File: config.mk
export PLATFORM = asap7
export DESIGN_NAME = sys_trap_stage_flat
export DESIGN_NICKNAME = d
export VERILOG_FILES = /design/src/rtl/sys_trap_stage_if.sv /design/src/rtl/sys_trap_stage.sv /design/src/flat_wrapper.sv
export SDC_FILE = /design/constraint.sdc
export NUM_CORES = 1
export LEC_CHECK = 0
export BUFFER_PORTS_ARGS = -buffer_cell BUFx2_ASAP7_75t_R
export CAP_MARGIN = 20
export CORE_MARGIN = 1
export CORE_UTILIZATION = 35
export CORNER = TC
export CTS_BUF_LIST = BUFx16f_ASAP7_75t_R
export CTS_CLUSTER_SIZE = 12
export DETAILED_ROUTE_END_ITERATION = 10
export GPL_TIMING_DRIVEN = 0
export SLEW_MARGIN = 20
export SYNTH_ARGS = -nofsm -noshare
export SYNTH_HDL_FRONTEND = slang
export SYNTH_SLANG_ARGS = --single-unit
export TNS_END_PERCENT = 10
File: constraint.sdc
# times in ps, capacitances in fF
create_clock -name clk -period 430 [get_ports clk]
set_clock_uncertainty 20 [all_clocks]
set_input_delay 43 -clock clk [delete_from_list [all_inputs] [get_ports clk]]
set_output_delay 43 -clock clk [all_outputs]
set_load 2 [all_outputs]
File: src/rtl/sys_trap_stage_if.sv
// Handshake/bus bundle between execute, sys_trap_stage and commit.
// master = upstream/commit driver side, slave = the stage itself.
interface sys_trap_stage_if #(
  parameter int XLEN    = 64,
  parameter int CAUSE_W = 5,
  parameter int NUM_SRC = 2
);
  logic                       in_valid;
  logic                       in_ready;
  logic [1:0]                 priv;
  logic                       ecall_op;
  logic                       ebreak_op;
  logic                       mret_op;
  logic                       sret_op;
  logic                       csrrw_op;
  logic                       csrrs_op;
  logic                       csrrc_op;
  logic [11:0]                csr_addr;
  logic [CAUSE_W-1:0]         cause_in;
  logic [XLEN-1:0]            tval_in;
  logic [NUM_SRC-1:0]         src_exc;
  logic [NUM_SRC*CAUSE_W-1:0] src_cause;
  logic [NUM_SRC*XLEN-1:0]    src_tval;
  logic                       out_valid;
  logic                       out_ready;
  logic [CAUSE_W-1:0]         cause_out;
  logic [XLEN-1:0]            tval_out;
  logic                       trap_out;
  logic [31:0]                trap_count;

  modport master (
    output in_valid, priv, ecall_op, ebreak_op, mret_op, sret_op,
           csrrw_op, csrrs_op, csrrc_op, csr_addr, cause_in, tval_in,
           src_exc, src_cause, src_tval, out_ready,
    input  in_ready, out_valid, cause_out, tval_out, trap_out, trap_count
  );

  modport slave (
    input  in_valid, priv, ecall_op, ebreak_op, mret_op, sret_op,
           csrrw_op, csrrs_op, csrrc_op, csr_addr, cause_in, tval_in,
           src_exc, src_cause, src_tval, out_ready,
    output in_ready, out_valid, cause_out, tval_out, trap_out, trap_count
  );
endinterface

File: src/rtl/sys_trap_stage.sv
// Prioritised trap/sys-op classifier with a 2-entry skid buffer toward commit.
// Optional trap counter enabled by defining SYS_TRAP_COUNT_EN.
module sys_trap_stage #(
  parameter int XLEN    = 64,
  parameter int CAUSE_W = 5,
  parameter int NUM_SRC = 2
) (
  input  logic             clk,
  input  logic             rst,
  input  logic             flush,
  sys_trap_stage_if.slave  bus
);
  localparam logic [CAUSE_W-1:0] SYSOP_EBREAK            = CAUSE_W'(3);
  localparam logic [CAUSE_W-1:0] SYSOP_ECALL_FROM_U_MODE = CAUSE_W'(8);
  localparam logic [CAUSE_W-1:0] SYSOP_ECALL_FROM_S_MODE = CAUSE_W'(9);
  localparam logic [CAUSE_W-1:0] SYSOP_ECALL_FROM_M_MODE = CAUSE_W'(11);
  localparam logic [CAUSE_W-1:0] SYSOP_RET               = CAUSE_W'(16);
  localparam logic [CAUSE_W-1:0] SYSOP_CSR_W             = CAUSE_W'(17);
  localparam logic [CAUSE_W-1:0] SYSOP_CSR_S             = CAUSE_W'(18);
  localparam logic [CAUSE_W-1:0] SYSOP_CSR_C             = CAUSE_W'(19);

  typedef enum logic [1:0] {ST_EMPTY, ST_ONE, ST_FULL} fill_e;

  fill_e              state_q, state_d;
  logic               block_q, block_d;
  logic [CAUSE_W-1:0] cause0_q, cause0_d, cause1_q, cause1_d;
  logic [XLEN-1:0]    tval0_q, tval0_d, tval1_q, tval1_d;
  logic               trap0_q, trap0_d, trap1_q, trap1_d;

  logic [CAUSE_W-1:0] new_cause;
  logic [XLEN-1:0]    new_tval;
  logic               new_trap;
  logic               src_hit;
  logic               push, pop;

  always_comb begin
    new_cause = '0;
    new_tval  = '0;
    new_trap  = 1'b0;
    src_hit   = 1'b0;
    if (bus.cause_in != '0) begin
      new_cause = bus.cause_in;
      new_tval  = bus.tval_in;
      new_trap  = 1'b1;
    end else if (|bus.src_exc) begin
      new_trap = 1'b1;
      for (int unsigned i = 0; i < NUM_SRC; i++) begin
        if (bus.src_exc[i] && !src_hit) begin
          src_hit   = 1'b1;
          new_cause = bus.src_cause[i*CAUSE_W +: CAUSE_W];
          new_tval  = bus.src_tval[i*XLEN +: XLEN];
        end
      end
    end else if (bus.ecall_op) begin
      new_trap = 1'b1;
      case (bus.priv)
        2'b00:   new_cause = SYSOP_ECALL_FROM_U_MODE;
        2'b01:   new_cause = SYSOP_ECALL_FROM_S_MODE;
        default: new_cause = SYSOP_ECALL_FROM_M_MODE;
      endcase
    end else if (bus.ebreak_op) begin
      new_trap  = 1'b1;
      new_cause = SYSOP_EBREAK;
    end else if (bus.mret_op || bus.sret_op) begin
      new_cause = SYSOP_RET;
    end else if (bus.csrrw_op) begin
      new_cause = SYSOP_CSR_W;
      new_tval  = XLEN'(bus.csr_addr);
    end else if (bus.csrrs_op) begin
      new_cause = SYSOP_CSR_S;
      new_tval  = XLEN'(bus.csr_addr);
    end else if (bus.csrrc_op) begin
      new_cause = SYSOP_CSR_C;
      new_tval  = XLEN'(bus.csr_addr);
    end
  end

  assign bus.in_ready  = (state_q != ST_FULL) && !block_q;
  assign bus.out_valid = (state_q != ST_EMPTY);
  assign bus.cause_out = cause0_q;
  assign bus.tval_out  = tval0_q;
  assign bus.trap_out  = trap0_q;

  assign push = bus.in_valid && bus.in_ready && !flush;
  assign pop  = bus.out_valid && bus.out_ready && !flush;

  // Head registers are only rewritten on an incoming entry or a shift from
  // slot 1, so the head holds its last value once the buffer drains.
  always_comb begin
    state_d  = state_q;
    block_d  = block_q;
    cause0_d = cause0_q;
    tval0_d  = tval0_q;
    trap0_d  = trap0_q;
    cause1_d = cause1_q;
    tval1_d  = tval1_q;
    trap1_d  = trap1_q;
    if (flush) begin
      state_d = ST_EMPTY;
      block_d = 1'b0;
    end else begin
      if (push && new_trap) block_d = 1'b1;
      case (state_q)
        ST_EMPTY: begin
          if (push) begin
            cause0_d = new_cause;
            tval0_d  = new_tval;
            trap0_d  = new_trap;
            state_d  = ST_ONE;
          end
        end
        ST_ONE: begin
          if (push) begin
            if (pop) begin
              cause0_d = new_cause;
              tval0_d  = new_tval;
              trap0_d  = new_trap;
            end else begin
              cause1_d = new_cause;
              tval1_d  = new_tval;
              trap1_d  = new_trap;
              state_d  = ST_FULL;
            end
          end else if (pop) begin
            state_d = ST_EMPTY;
          end
        end
        ST_FULL: begin
          if (pop) begin
            cause0_d = cause1_q;
            tval0_d  = tval1_q;
            trap0_d  = trap1_q;
            state_d  = ST_ONE;
          end
        end
        default: state_d = ST_EMPTY;
      endcase
    end
  end

  always_ff @(posedge clk or posedge rst) begin
    if (rst) begin
      state_q  <= ST_EMPTY;
      block_q  <= 1'b0;
      cause0_q <= '0;
      tval0_q  <= '0;
      trap0_q  <= 1'b0;
      cause1_q <= '0;
      tval1_q  <= '0;
      trap1_q  <= 1'b0;
    end else begin
      state_q  <= state_d;
      block_q  <= block_d;
      cause0_q <= cause0_d;
      tval0_q  <= tval0_d;
      trap0_q  <= trap0_d;
      cause1_q <= cause1_d;
      tval1_q  <= tval1_d;
      trap1_q  <= trap1_d;
    end
  end

`ifdef SYS_TRAP_COUNT_EN
  logic [31:0] trap_cnt_q, trap_cnt_d;

  always_comb begin
    trap_cnt_d = trap_cnt_q;
    if (push && new_trap) trap_cnt_d = trap_cnt_q + 32'd1;
  end

  always_ff @(posedge clk or posedge rst) begin
    if (rst) trap_cnt_q <= '0;
    else     trap_cnt_q <= trap_cnt_d;
  end

  assign bus.trap_count = trap_cnt_q;
`else
  assign bus.trap_count = '0;
`endif
endmodule
File: src/flat_wrapper.sv
// flat-port wrapper written by rule: the top's interface ports become plain ports
module sys_trap_stage_flat 
#(
  parameter int XLEN    = 64,
  parameter int CAUSE_W = 5,
  parameter int NUM_SRC = 2
)
  (clk, rst, flush, bus_in_valid, bus_priv, bus_ecall_op, bus_ebreak_op, bus_mret_op, bus_sret_op, bus_csrrw_op, bus_csrrs_op, bus_csrrc_op, bus_csr_addr, bus_cause_in, bus_tval_in, bus_src_exc, bus_src_cause, bus_src_tval, bus_out_ready, bus_in_ready, bus_out_valid, bus_cause_out, bus_tval_out, bus_trap_out, bus_trap_count);
  sys_trap_stage_if #(.XLEN(XLEN), .CAUSE_W(CAUSE_W), .NUM_SRC(NUM_SRC)) bus_i ();
  input  logic clk;
  input  logic rst;
  input  logic flush;
  input wire logic [$bits(bus_i.in_valid)-1:0] bus_in_valid;
  input wire logic [$bits(bus_i.priv)-1:0] bus_priv;
  input wire logic [$bits(bus_i.ecall_op)-1:0] bus_ecall_op;
  input wire logic [$bits(bus_i.ebreak_op)-1:0] bus_ebreak_op;
  input wire logic [$bits(bus_i.mret_op)-1:0] bus_mret_op;
  input wire logic [$bits(bus_i.sret_op)-1:0] bus_sret_op;
  input wire logic [$bits(bus_i.csrrw_op)-1:0] bus_csrrw_op;
  input wire logic [$bits(bus_i.csrrs_op)-1:0] bus_csrrs_op;
  input wire logic [$bits(bus_i.csrrc_op)-1:0] bus_csrrc_op;
  input wire logic [$bits(bus_i.csr_addr)-1:0] bus_csr_addr;
  input wire logic [$bits(bus_i.cause_in)-1:0] bus_cause_in;
  input wire logic [$bits(bus_i.tval_in)-1:0] bus_tval_in;
  input wire logic [$bits(bus_i.src_exc)-1:0] bus_src_exc;
  input wire logic [$bits(bus_i.src_cause)-1:0] bus_src_cause;
  input wire logic [$bits(bus_i.src_tval)-1:0] bus_src_tval;
  input wire logic [$bits(bus_i.out_ready)-1:0] bus_out_ready;
  output wire logic [$bits(bus_i.in_ready)-1:0] bus_in_ready;
  output wire logic [$bits(bus_i.out_valid)-1:0] bus_out_valid;
  output wire logic [$bits(bus_i.cause_out)-1:0] bus_cause_out;
  output wire logic [$bits(bus_i.tval_out)-1:0] bus_tval_out;
  output wire logic [$bits(bus_i.trap_out)-1:0] bus_trap_out;
  output wire logic [$bits(bus_i.trap_count)-1:0] bus_trap_count;
  assign bus_i.in_valid = bus_in_valid;
  assign bus_i.priv = bus_priv;
  assign bus_i.ecall_op = bus_ecall_op;
  assign bus_i.ebreak_op = bus_ebreak_op;
  assign bus_i.mret_op = bus_mret_op;
  assign bus_i.sret_op = bus_sret_op;
  assign bus_i.csrrw_op = bus_csrrw_op;
  assign bus_i.csrrs_op = bus_csrrs_op;
  assign bus_i.csrrc_op = bus_csrrc_op;
  assign bus_i.csr_addr = bus_csr_addr;
  assign bus_i.cause_in = bus_cause_in;
  assign bus_i.tval_in = bus_tval_in;
  assign bus_i.src_exc = bus_src_exc;
  assign bus_i.src_cause = bus_src_cause;
  assign bus_i.src_tval = bus_src_tval;
  assign bus_i.out_ready = bus_out_ready;
  assign bus_in_ready = bus_i.in_ready;
  assign bus_out_valid = bus_i.out_valid;
  assign bus_cause_out = bus_i.cause_out;
  assign bus_tval_out = bus_i.tval_out;
  assign bus_trap_out = bus_i.trap_out;
  assign bus_trap_count = bus_i.trap_count;
  sys_trap_stage #(.XLEN(XLEN), .CAUSE_W(CAUSE_W), .NUM_SRC(NUM_SRC)) u_core (.clk(clk), .rst(rst), .flush(flush), .bus(bus_i));
endmodule
==> tab_implementation.tex, run 1 <==
\begin{tabular}{lr}
\hline
Metric & Value \\
\hline
\multicolumn{2}{l}{\textbf{Status}} \\
Result of the run & finished clean \\
\multicolumn{2}{l}{\textbf{Setup path}} \\
Crit. Startpoint & u\_core.state\_q[1] \\
Path type of the worst setup path & register to output port \\
Crit-path max cell delay & 53 ps \\
Path length in cells of the critical path & 7 \\
Largest fanout on the critical path & 10 \\
Crit path max-delay cell type & DFFASRHQNx1 \\
Critical path's top delay family & buffers and inverters \\
Sum of buffers and inverters on the critical path & 5 \\
Cells along the critical path & BUFx3 -> INVx2 -> NAND2x2 -> BUFx2 -> BUFx2 -> AND2x2 -> BUFx2 \\
Data required time of the critical path & 367 ps \\
Startpoint of the most critical register-to-register path & u\_core.block\_q \\
R2R cell count & 7 \\
Type of destination of the critical path & output port \\
Worst setup slack for register-to-register paths & 112 ps \\
Cell with the most instances on the worst path & BUFx2 \\
Arrival time of the worst setup path & 337 ps \\
CP endpoint & bus\_in\_ready \\
Element type at the critical path start & register \\
Capture instance of the worst register-to-register path & u\_core.bus.tval\_out[34] \\
\multicolumn{2}{l}{\textbf{Floorplanning}} \\
I/O pin count & 339 \\
Overall die height & 21.7 um \\
Die area & 471 um\^{}2 \\
Starting Density & 35.6\% \\
Site Rows & 72 \\
Die X & 21.7 um \\
Core Area & 382 um\^{}2 \\
\multicolumn{2}{l}{\textbf{Synthesis}} \\
Most instantiated library cell after synthesis & AND2x2 \\
Number of flip-flops and latches in the synthesized netlist & 143 \\
Post-synthesis sequential area ratio & 39.9\% \\
Fraction of the mapped netlist area in compound gates & 28.6\% \\
Portion of synthesized cell area occupied by the leading cell type & 39.9\% \\
Distinct cell type count of the synthesized netlist & 32 \\
Synth top area cells & DFFASRHQNx1 (40\%), AND2x2 (11\%), AO21x1 (11\%) \\
Dominant combinational cell family by area after synthesis & compound AO/OA/AOI/OAI gates \\
Most frequent cells after synthesis & AND2x2 (174), AO21x1 (165), DFFASRHQNx1 (143), BUFx2 (86), INVx1 (79) \\
Xor and xnor fraction of the mapped netlist area & 0\% \\
Syn Inst Count & 1,028 \\
Primary flip-flop cell chosen by synthesis mapping & DFFASRHQNx1 \\
Adder and majority cell fraction of the synthesized area & 0\% \\
Post-synthesis simple-gate area fraction & 22.0\% \\
Ys Warns & 1 \\
Cell area after synthesis & 136 um\^{}2 \\
Mean instance size in the synthesized netlist & 0.132 um\^{}2 \\
Area leader, netlist & DFFASRHQNx1 \\
Share of flip-flops with an asynchronous set or reset after synthesis & 100\% \\
\multicolumn{2}{l}{\textbf{Cells and area}} \\
Number of inserted filler cells in the final layout & 2,067 \\
Share of post-route cells with drive strength above 1 & 46.1\% \\
Ant. Diodes & 0 \\
\# nets final & 1,783 \\
Signed area change from the synthesized netlist to the final layout & 32.3\% \\
Number of standard cells in the layout, taps in and fillers out & 1,705 \\
\multicolumn{2}{l}{\textbf{STA}} \\
Final critical path time including I/O delays and setup & 400 ps \\
Share of the clock period used by the worst path after layout & 93.1\% \\
Count of final hold-check violations & 0 \\
Final setup violation count & 0 \\
Number of pins with negative max-slew slack in the final report & 0 \\
Worst slew pin tran & 108 ps \\
Maximum frequency from static timing analysis & 2.50 GHz \\
RSZ-0062 raised after global routing & no \\
Accumulated negative setup slack & 0 ps \\
Worst slew margin & 66.3\% \\
\multicolumn{2}{l}{\textbf{Clock tree}} \\
CTS HTree Levels & 4 \\
Max Buffers Root-to-Sink & 2 \\
Clock latency on the worst-skew pair & 60 ps \\
TritonCTS clock tree & done \\
Clk sink count & 143 \\
Clock buffer count from CTS & 17 \\
Clock slew at reported path FFs & 15 ps \\
Root Buffer Master & BUFx16f \\
\multicolumn{2}{l}{\textbf{Pwr}} \\
Switching fraction of total power & 31.4\% \\
NetSw & 463 uW \\
Cell area power density & 8180 nW/um\^{}2 \\
Leakage power total & 135 nW \\
Clock share of power & 33.2\% \\
Worst-case vdd ir drop & 3.68 mV \\
Share of power burned in combinational logic & 28.0\% \\
Internal portion of total power & 1.01 mW \\
Share of power burned in registers & 38.8\% \\
\multicolumn{2}{l}{\textbf{Min path}} \\
Path class of the lowest-slack min-delay path & input pin to register \\
\multicolumn{2}{l}{\textbf{GRT}} \\
Maximum number of pins on one net before global-route repair & 56 \\
Aggregate global routing overflow & 0 \\
Total routing usage reported by global routing & 9.89\% \\
Global-route wire length before repair & 5.93 mm \\
Vias in the first global route & 10,900 \\
\multicolumn{2}{l}{\textbf{Route}} \\
Post-detailed-routing wire length & 3.91 mm \\
Vias post-DR & 11,400 \\
Post-DR wirelength/cell & 2.29 um \\
M3 Routed Length & 1.82 mm \\
Vias/cell & 6.70 \\
Initial DRC Count & 235 \\
Number of nets still failing antenna checks after routing & 0 \\
Pre-antenna DRT Iters & 3 \\
Drt drc & 0 \\
M4 wire length & 423 um \\
M2 wire length & 1.48 mm \\
\multicolumn{2}{l}{\textbf{Place}} \\
HPWL Detailed & 3.07 mm \\
Post-placement cell count & 1,652 \\
Number of buffer cells added on primary ports & 305 \\
Routability-driven placement congestion ratio & 0.564 \\
\multicolumn{2}{l}{\textbf{Job}} \\
Maxcap violations & 0 \\
\hline
\end{tabular}
area by class of cell:
cell class | count | area, um^2 | area share (%)
clock buffers | 17 | 5.45 | 3.03
inverters | 82 | 3.70 | 2.06
repair buffers | 328 | 24.6 | 13.7
flip-flops and latches | 143 | 54.2 | 30.1
multi-input cells | 685 | 68.8 | 38.2
plain buffers | 116 | 9.24 | 5.14
clock inverters | 15 | 2.00 | 1.11
tie cells | 175 | 7.65 | 4.25
well taps | 144 | 4.20 | 2.33
per-stage QoR:
step           utilization (%)  setup WS [ps]  hold slack [ps]  power, mW  instance area [um^2]
2_1_floorplan                -            139             17.6      0.862                   144
3_3_place_gp              44.5           70.8             36.9      0.983                   170
3_5_place_dp              44.7           71.1             37.0      0.988                   171
4_1_cts                   47.1           2.13             1.27       1.48                   180
5_1_grt                   47.1           13.9             5.14       1.52                   180
6_report                  47.1           29.7             5.87       1.47                   180
how the worst min path moves through the flow:
| stage | endpoint | from | cells after the start | slack [ps] |
|---|---|---|---|---|
| 3_3_place_gp | u_core.bus.tval_out[15] | u_core.bus.tval_out[15] | 1 | 37 |
| 3_5_place_dp | u_core.bus.tval_out[18] | u_core.bus.tval_out[18] | 1 | 37 |
| 5_1_grt | u_core.cause1_q[4] | bus_cause_in[4] | 3 | 5 |
| 2_1_floorplan | u_core.block_q | flush | 1 | 18 |
| 4_1_cts | u_core.bus.tval_out[46] | rst | 3 | 1 |
| 6_report | u_core.tval1_q[2] | bus_tval_in[2] | 4 | 6 |
registers in the layout, indices dropped and copies added, names as in the netlist:
name	flops
u_core.cause1_q	5
u_core.tval1_q	64
u_core.bus.trap_out	1
u_core.bus.tval_out	64
u_core.state_q	2
u_core.block_q	1
u_core.trap1_q	1
u_core.bus.cause_out	5
tightest hold or removal path: cells and delay by family:
| kind | cells | cell delay (ps) |
|---|---|---|
| buffers and inverters | 2 | 33 |
| AO/OA/AOI/OAI | 2 | 26 |
cells in the final DEF, fill, tap and decap left out, drive strengths merged:
| cell type | count |
|---|---|
| AND4 | 1 |
| OA211 | 4 |
| TIELO | 32 |
| NOR2 | 58 |
| OR2 | 1 |
| DFFASRHQN | 143 |
| CKINVDC | 3 |
| AO22 | 3 |
| AOI21 | 17 |
| AND2 | 174 |
| AND5 | 12 |
| AOI211 | 4 |
| AOI22 | 52 |
| OR5 | 2 |
| TIEHI | 143 |
| OR3 | 7 |
| AND3 | 19 |
| INV | 94 |
| OAI22 | 14 |
| OA21 | 60 |
| NAND2 | 60 |
| BUF | 461 |
| AO21 | 165 |
| AO222 | 1 |
| AO221 | 14 |
| AOI221 | 14 |
| OAI21 | 1 |
| OR4 | 2 |
power groups by stage:
stage | Combinational [mW] | Sequential (mW) | Clock (mW)
after floorplan | 0.291 | 0.570 | 0
after global placement | 0.404 | 0.579 | 0
after detailed placement | 0.410 | 0.578 | 0
after CTS | 0.415 | 0.571 | 0.492
after global routing | 0.436 | 0.577 | 0.505
final | 0.412 | 0.571 | 0.488
routing by layer:
layer  global-route usage (%)  vias up  part of all wire, %
M6                          0        0                    0
M5                       3.13        0                  4.5
M7                          0        -                    0
M3                       19.4      729                   47
M4                       4.26      203                   11
M2                       21.8     6181                   38
M1                          -     4319                    -
kinds of logic (layout without fill, tap and decap cells):
group | after synthesis | in the layout
other | 2 | 175
AND/OR/NAND/NOR | 336 | 336
flip-flops | 143 | 143
AO/OA/AOI/OAI | 349 | 349
buffers and inverters | 198 | 558
repair_timing:
item / 4_1_cts / 5_1_grt
hold buffers: 20 / 1
resized for setup: 0 / 1
endpoints found under the setup margin: 0 / 1
hold endpoints to repair: 73 / 2
setup buffers: 0 / 0
Note: power is estimated with default switching activity, not from simulation.
==> run 2, diff against run 1 <==
- CTS_BUF_LIST: BUFx16f_ASAP7_75t_R -> default
- clock period: 430 -> 360 ps (I/O delays scaled with it)
==> tab_implementation.tex, run 2 (synthesis results as in run 1) <==
\begin{tabular}{lr}
\hline
Metric & Value \\
\hline
\multicolumn{2}{l}{\textbf{Status}} \\
Result of the run & finished clean \\
\multicolumn{2}{l}{\textbf{Clock tree}} \\
Max Buffers Root-to-Sink & 2 \\
Clock latency on the worst-skew pair & 85 ps \\
Clk sink count & 143 \\
CTS HTree Levels & 4 \\
Clock slew at reported path FFs & 18 ps \\
TritonCTS clock tree & done \\
Root Buffer Master & BUFx4 \\
Clock buffer count from CTS & 17 \\
\multicolumn{2}{l}{\textbf{Cells and area}} \\
Number of inserted filler cells in the final layout & 2,085 \\
Ant. Diodes & 0 \\
Most used cells in the layout excluding fill and tap cells & BUFx2 (538), AND2x2 (174), AO21x1 (165) \\
Share of post-route cells with drive strength above 1 & 50.3\% \\
Signed area change from the synthesized netlist to the final layout & 38.1\% \\
Number of standard cells in the layout, taps in and fillers out & 1,833 \\
\# nets final & 1,911 \\
Commonest non-fill, non-tap cell in the layout & BUFx2 \\
\multicolumn{2}{l}{\textbf{STA}} \\
Share of the clock period used by the worst path after layout & 95.2\% \\
Worst hold slack across all endpoints & 3.61 ps \\
Number of pins with negative max-slew slack in the final report & 0 \\
Final setup violation count & 0 \\
RSZ-0062 raised after global routing & no \\
Worst slew margin & 39.4\% \\
Final critical path time including I/O delays and setup & 343 ps \\
Maximum frequency from static timing analysis & 2.92 GHz \\
Count of final hold-check violations & 0 \\
Worst slew pin tran & 194 ps \\
Accumulated negative setup slack & 0 ps \\
\multicolumn{2}{l}{\textbf{Floorplanning}} \\
Die X & 21.7 um \\
Core Area & 382 um\^{}2 \\
Starting Density & 35.6\% \\
Overall die height & 21.7 um \\
Die area & 471 um\^{}2 \\
I/O pin count & 339 \\
Site Rows & 72 \\
\multicolumn{2}{l}{\textbf{Setup path}} \\
Arrival time of the worst setup path & 287 ps \\
Capture instance of the worst register-to-register path & u\_core.bus.tval\_out[34] \\
Crit path max-delay cell type & DFFASRHQNx1 \\
Crit-path max cell delay & 55 ps \\
Type of destination of the critical path & output port \\
Element type at the critical path start & register \\
Startpoint of the most critical register-to-register path & u\_core.block\_q \\
Worst setup slack for register-to-register paths & 43 ps \\
Largest fanout on the critical path & 19 \\
Path type of the worst setup path & register to output port \\
R2R cell count & 7 \\
Data required time of the critical path & 304 ps \\
Cells along the critical path & BUFx3 -> INVx2 -> NAND2x2 -> BUFx12f -> AND2x2 -> BUFx2 \\
\multicolumn{2}{l}{\textbf{Job}} \\
Maxcap violations & 0 \\
\multicolumn{2}{l}{\textbf{Route}} \\
Vias/cell & 6.52 \\
Drt drc & 0 \\
Post-DR wirelength/cell & 2.19 um \\
Pre-antenna DRT Iters & 4 \\
Post-detailed-routing wire length & 4.01 mm \\
Vias post-DR & 12,000 \\
Initial DRC Count & 214 \\
Number of nets still failing antenna checks after routing & 0 \\
\multicolumn{2}{l}{\textbf{Pwr}} \\
Worst-case vdd ir drop & 2.85 mV \\
Cell area power density & 8830 nW/um\^{}2 \\
Pwr Total & 1.66 mW \\
Share of power burned in registers & 41.0\% \\
NetSw & 536 uW \\
Leakage power total & 142 nW \\
Clock share of power & 27.2\% \\
Switching fraction of total power & 32.3\% \\
Share of power burned in combinational logic & 31.8\% \\
Internal portion of total power & 1.12 mW \\
\multicolumn{2}{l}{\textbf{GRT}} \\
Vias in the first global route & 11,700 \\
Total routing usage reported by global routing & 10.2\% \\
Aggregate global routing overflow & 0 \\
Global-route wire length before repair & 6.17 mm \\
Maximum number of pins on one net before global-route repair & 56 \\
\multicolumn{2}{l}{\textbf{Place}} \\
Routability-driven placement congestion ratio & 0.564 \\
HPWL Detailed & 3.07 mm \\
Number of buffer cells added on primary ports & 305 \\
Post-placement cell count & 1,652 \\
\multicolumn{2}{l}{\textbf{Min path}} \\
Worst Hold Path EP & u\_core.bus.cause\_out[1] \\
Hold Path Stages & 5 \\
Source of the worst hold timing path & bus\_src\_cause[6] \\
Path class of the lowest-slack min-delay path & input pin to register \\
\hline
\end{tabular}
-- run 2: changes by cell type in the layout (fill, tap and decap cells not counted), moves of 2 or more --
| cell | before | now |
|---|---|---|
| BUFx10 | 0 | 17 |
| BUFx2 | 412 | 538 |
| BUFx16f | 17 | 0 |
| BUFx3 | 23 | 25 |
| INVx2 | 4 | 2 |
-- run 2: worst max-delay path by stage --
stage	startpoint	endpoint	slack, ps	cells past startpoint
after global routing	u_core.state_q[1]	bus_in_ready	0.9	6
after CTS	u_core.state_q[1]	bus_in_ready	0.8	6
after floorplan	u_core.block_q	u_core.bus.tval_out[33]	69	7
after global placement	u_core.state_q[1]	bus_in_ready	8	7
final	u_core.state_q[1]	bus_in_ready	17	6
after detailed placement	u_core.state_q[1]	bus_in_ready	8	7
-- run 2: final cells by class --
type	count	area, um^2	area share, %
plain buffers	115	9.36	4.99
clock buffers	20	3.82	2.04
clock inverters	12	1.84	0.979
inverters	82	3.70	1.97
multi-input cells	685	68.8	36.7
flip-flops and latches	143	54.2	28.9
well taps	144	4.20	2.24
tie cells	175	7.65	4.08
repair buffers	457	34.1	18.2
-- run 2: power by group through the flow --
stage / registers [mW] / logic (mW) / clock network [mW]
4_1_cts: 0.680 / 0.528 / 0.456
3_3_place_gp: 0.691 / 0.483 / 0
3_5_place_dp: 0.690 / 0.490 / 0
2_1_floorplan: 0.681 / 0.348 / 0
5_1_grt: 0.687 / 0.556 / 0.471
6_report: 0.680 / 0.526 / 0.451
-- run 2: what timing repair did --
action                     in CTS  in global routing
setup endpoints to repair       1                  1
hold endpoints to repair      183                  2
setup buffers                   0                  2
hold buffers                  146                  2
pin swaps                       0                  1
gates resized for setup         6                  0
-- run 2: worst max-delay path: cells and delay by family, from the launching register on --
kind / cells / cell delay, ps
buf+inv: 4 / 94
flops: 1 / 55
simple gates: 2 / 47
-- run 2: per-stage QoR --
| stage | setup slack [ps] | utilization, % | cell area (um^2) |
|---|---|---|---|
| CTS | 0.827 | 49.0 | 187 |
| global route | 0.871 | 49.1 | 188 |
| floorplan | 69.5 | - | 144 |
| global placement | 7.80 | 44.5 | 170 |
| finish | 17.2 | 49.1 | 188 |
| detailed placement | 8.05 | 44.7 | 171 |
-- run 2: metal layers --
metal,vias up,wire length (um),track usage (%)
M5,0,163,2.83
M2,6417,1500,22.1
M1,4575,-,-
M7,-,0,0
M4,196,429,4.31
M3,770,1920,20.5
M6,0,0,0
==> run 3, diff against run 2 <==
- CELL_PAD_IN_SITES_DETAIL_PLACEMENT: default -> 0
- CELL_PAD_IN_SITES_GLOBAL_PLACEMENT: default -> 1
- CTS_BUF_LIST: default -> BUFx8_ASAP7_75t_R
- PLACE_DENSITY_LB_ADDON: default -> 0.1
- SETUP_SLACK_MARGIN: default -> 30.0
==> tab_implementation.tex, run 3 (synthesis results as in run 1) <==
\begin{tabular}{lr}
\hline
Metric & Value \\
\hline
\multicolumn{2}{l}{\textbf{GRT}} \\
Vias in the first global route & 11,100 \\
Aggregate global routing overflow & 0 \\
Global-route wire length before repair & 5.98 mm \\
Total routing usage reported by global routing & 10.0\% \\
Maximum number of pins on one net before global-route repair & 54 \\
\multicolumn{2}{l}{\textbf{Clock tree}} \\
Clock latency on the worst-skew pair & 65 ps \\
Clk sink count & 143 \\
TritonCTS clock tree & done \\
Clock slew at reported path FFs & 17 ps \\
Clock buffer count from CTS & 17 \\
Root Buffer Master & BUFx8 \\
Max Buffers Root-to-Sink & 2 \\
CTS HTree Levels & 4 \\
\multicolumn{2}{l}{\textbf{Cells and area}} \\
Final core utilization & 47.1\% \\
Signed area change from the synthesized netlist to the final layout & 32.4\% \\
Commonest non-fill, non-tap cell in the layout & BUFx2 \\
\# nets final & 1,819 \\
Number of standard cells in the layout, taps in and fillers out & 1,740 \\
Ant. Diodes & 0 \\
Share of post-route cells with drive strength above 1 & 47.4\% \\
Number of inserted filler cells in the final layout & 2,231 \\
Most used cells in the layout excluding fill and tap cells & BUFx2 (443), AND2x2 (174), AO21x1 (165) \\
\multicolumn{2}{l}{\textbf{Setup path}} \\
Worst setup slack for register-to-register paths & 44 ps \\
R2R cell count & 7 \\
Largest fanout on the critical path & 10 \\
Data required time of the critical path & 385 ps \\
Path type of the worst setup path & register to register \\
Arrival time of the worst setup path & 341 ps \\
Type of destination of the critical path & register \\
Element type at the critical path start & register \\
\multicolumn{2}{l}{\textbf{Place}} \\
HPWL Detailed & 3.04 mm \\
Post-placement cell count & 1,652 \\
Number of buffer cells added on primary ports & 305 \\
Routability-driven placement congestion ratio & 0.561 \\
\multicolumn{2}{l}{\textbf{Pwr}} \\
Pwr Total & 1.57 mW \\
Worst-case vdd ir drop & 3.06 mV \\
Leakage power total & 135 nW \\
Cell area power density & 8750 nW/um\^{}2 \\
\multicolumn{2}{l}{\textbf{STA}} \\
Maximum frequency from static timing analysis & 3.16 GHz \\
Final critical path time including I/O delays and setup & 316 ps \\
Count of final hold-check violations & 0 \\
Accumulated negative setup slack & 0 ps \\
Share of the clock period used by the worst path after layout & 87.9\% \\
Final setup violation count & 0 \\
RSZ-0062 raised after global routing & no \\
Worst slew pin tran & 113 ps \\
Number of pins with negative max-slew slack in the final report & 0 \\
Worst slew margin & 64.8\% \\
\multicolumn{2}{l}{\textbf{Route}} \\
Vias/cell & 6.61 \\
Initial DRC Count & 194 \\
Vias post-DR & 11,500 \\
Drt drc & 0 \\
Post-DR wirelength/cell & 2.26 um \\
Post-detailed-routing wire length & 3.93 mm \\
Number of nets still failing antenna checks after routing & 0 \\
Pre-antenna DRT Iters & 4 \\
\multicolumn{2}{l}{\textbf{Floorplanning}} \\
Core Area & 382 um\^{}2 \\
Die area & 471 um\^{}2 \\
Die X & 21.7 um \\
I/O pin count & 339 \\
Site Rows & 72 \\
Overall die height & 21.7 um \\
Starting Density & 35.6\% \\
\multicolumn{2}{l}{\textbf{Job}} \\
Maxcap violations & 0 \\
\multicolumn{2}{l}{\textbf{Status}} \\
Result of the run & finished clean \\
\multicolumn{2}{l}{\textbf{Min path}} \\
Path class of the lowest-slack min-delay path & input pin to async pin \\
\hline
\end{tabular}
==> run 3: cell types whose count changed in the layout (fill, tap and decap cells not counted), sizes merged <==
cell,delta
BUF,-92
CKINVDC,-3
INV,+2
==> run 3: final cells by class <==
type / count / area (um^2) / share of cell area [%]
clock buffers: 20 / 3.50 / 1.94
flip-flops and latches: 143 / 54.2 / 30.1
tie cells: 175 / 7.65 / 4.25
well taps: 144 / 4.20 / 2.33
multi-input cells: 685 / 68.8 / 38.2
repair buffers: 364 / 27.3 / 15.2
plain buffers: 116 / 9.51 / 5.28
clock inverters: 11 / 1.02 / 0.567
inverters: 82 / 3.72 / 2.07
==> run 3: per-stage QoR <==
stage / hold WS, ps / worst slack, ps / instance area, um^2
2_1_floorplan: 10.6 / 69.5 / 144
3_3_place_gp: 36.6 / 7.91 / 170
3_5_place_dp: 37.0 / 8.85 / 171
4_1_cts: 0.0731 / 36.8 / 180
5_1_grt: 0.0897 / 33.4 / 180
6_report: 2.22 / 43.7 / 180
==> run 3: worst paths after layout <==
kind,endpoint,startpoint
max,u_core.bus.tval_out[33],u_core.block_q
min,u_core.bus.tval_out[47],rst
max reg2reg,u_core.bus.tval_out[33],u_core.block_q
min reg2reg,u_core.bus.tval_out[60],u_core.bus.tval_out[60]
max in group asynchronous,u_core.bus.cause_out[3],rst
min in group clk,u_core.state_q[0],flush
==> run 3: critical path, stage by stage, from the launching register on <==
cell and delay, ps:
DFFASRHQNx1 75, OA211x2 54, NAND2x1 18, AOI21x1 22, BUFx3 35, BUFx3 32
OA21x2 24, AOI22x1 13
==> run 3: timing repair <==
item                                   in CTS  in global routing
gates resized for setup                     9                  0
setup buffers                               2                  1
pin swaps                                   1                  0
hold buffers                               54                  0
setup endpoints to repair                   1                  1
endpoints found under the hold margin      76                  0
==> run 3: where the power goes <==
| part | internal [mW] | switching, mW | leakage, nW | total [mW] |
|---|---|---|---|---|
| registers | 0.597 | 0.0823 | 26.9 | 0.679 |
| logic | 0.267 | 0.230 | 102 | 0.497 |
| clock network | 0.203 | 0.195 | 6.00 | 0.398 |
==> run 3: metal layers <==
layer	part of all wire, %	vias up	wire length, um	GRT usage [%]
M6	0	0	0	0
M5	4.5	0	178	3.20
M1	-	4390	-	-
M7	0	-	0	0
M4	10	197	395	4.22
M3	47	710	1840	19.7
M2	38	6202	1510	22.1
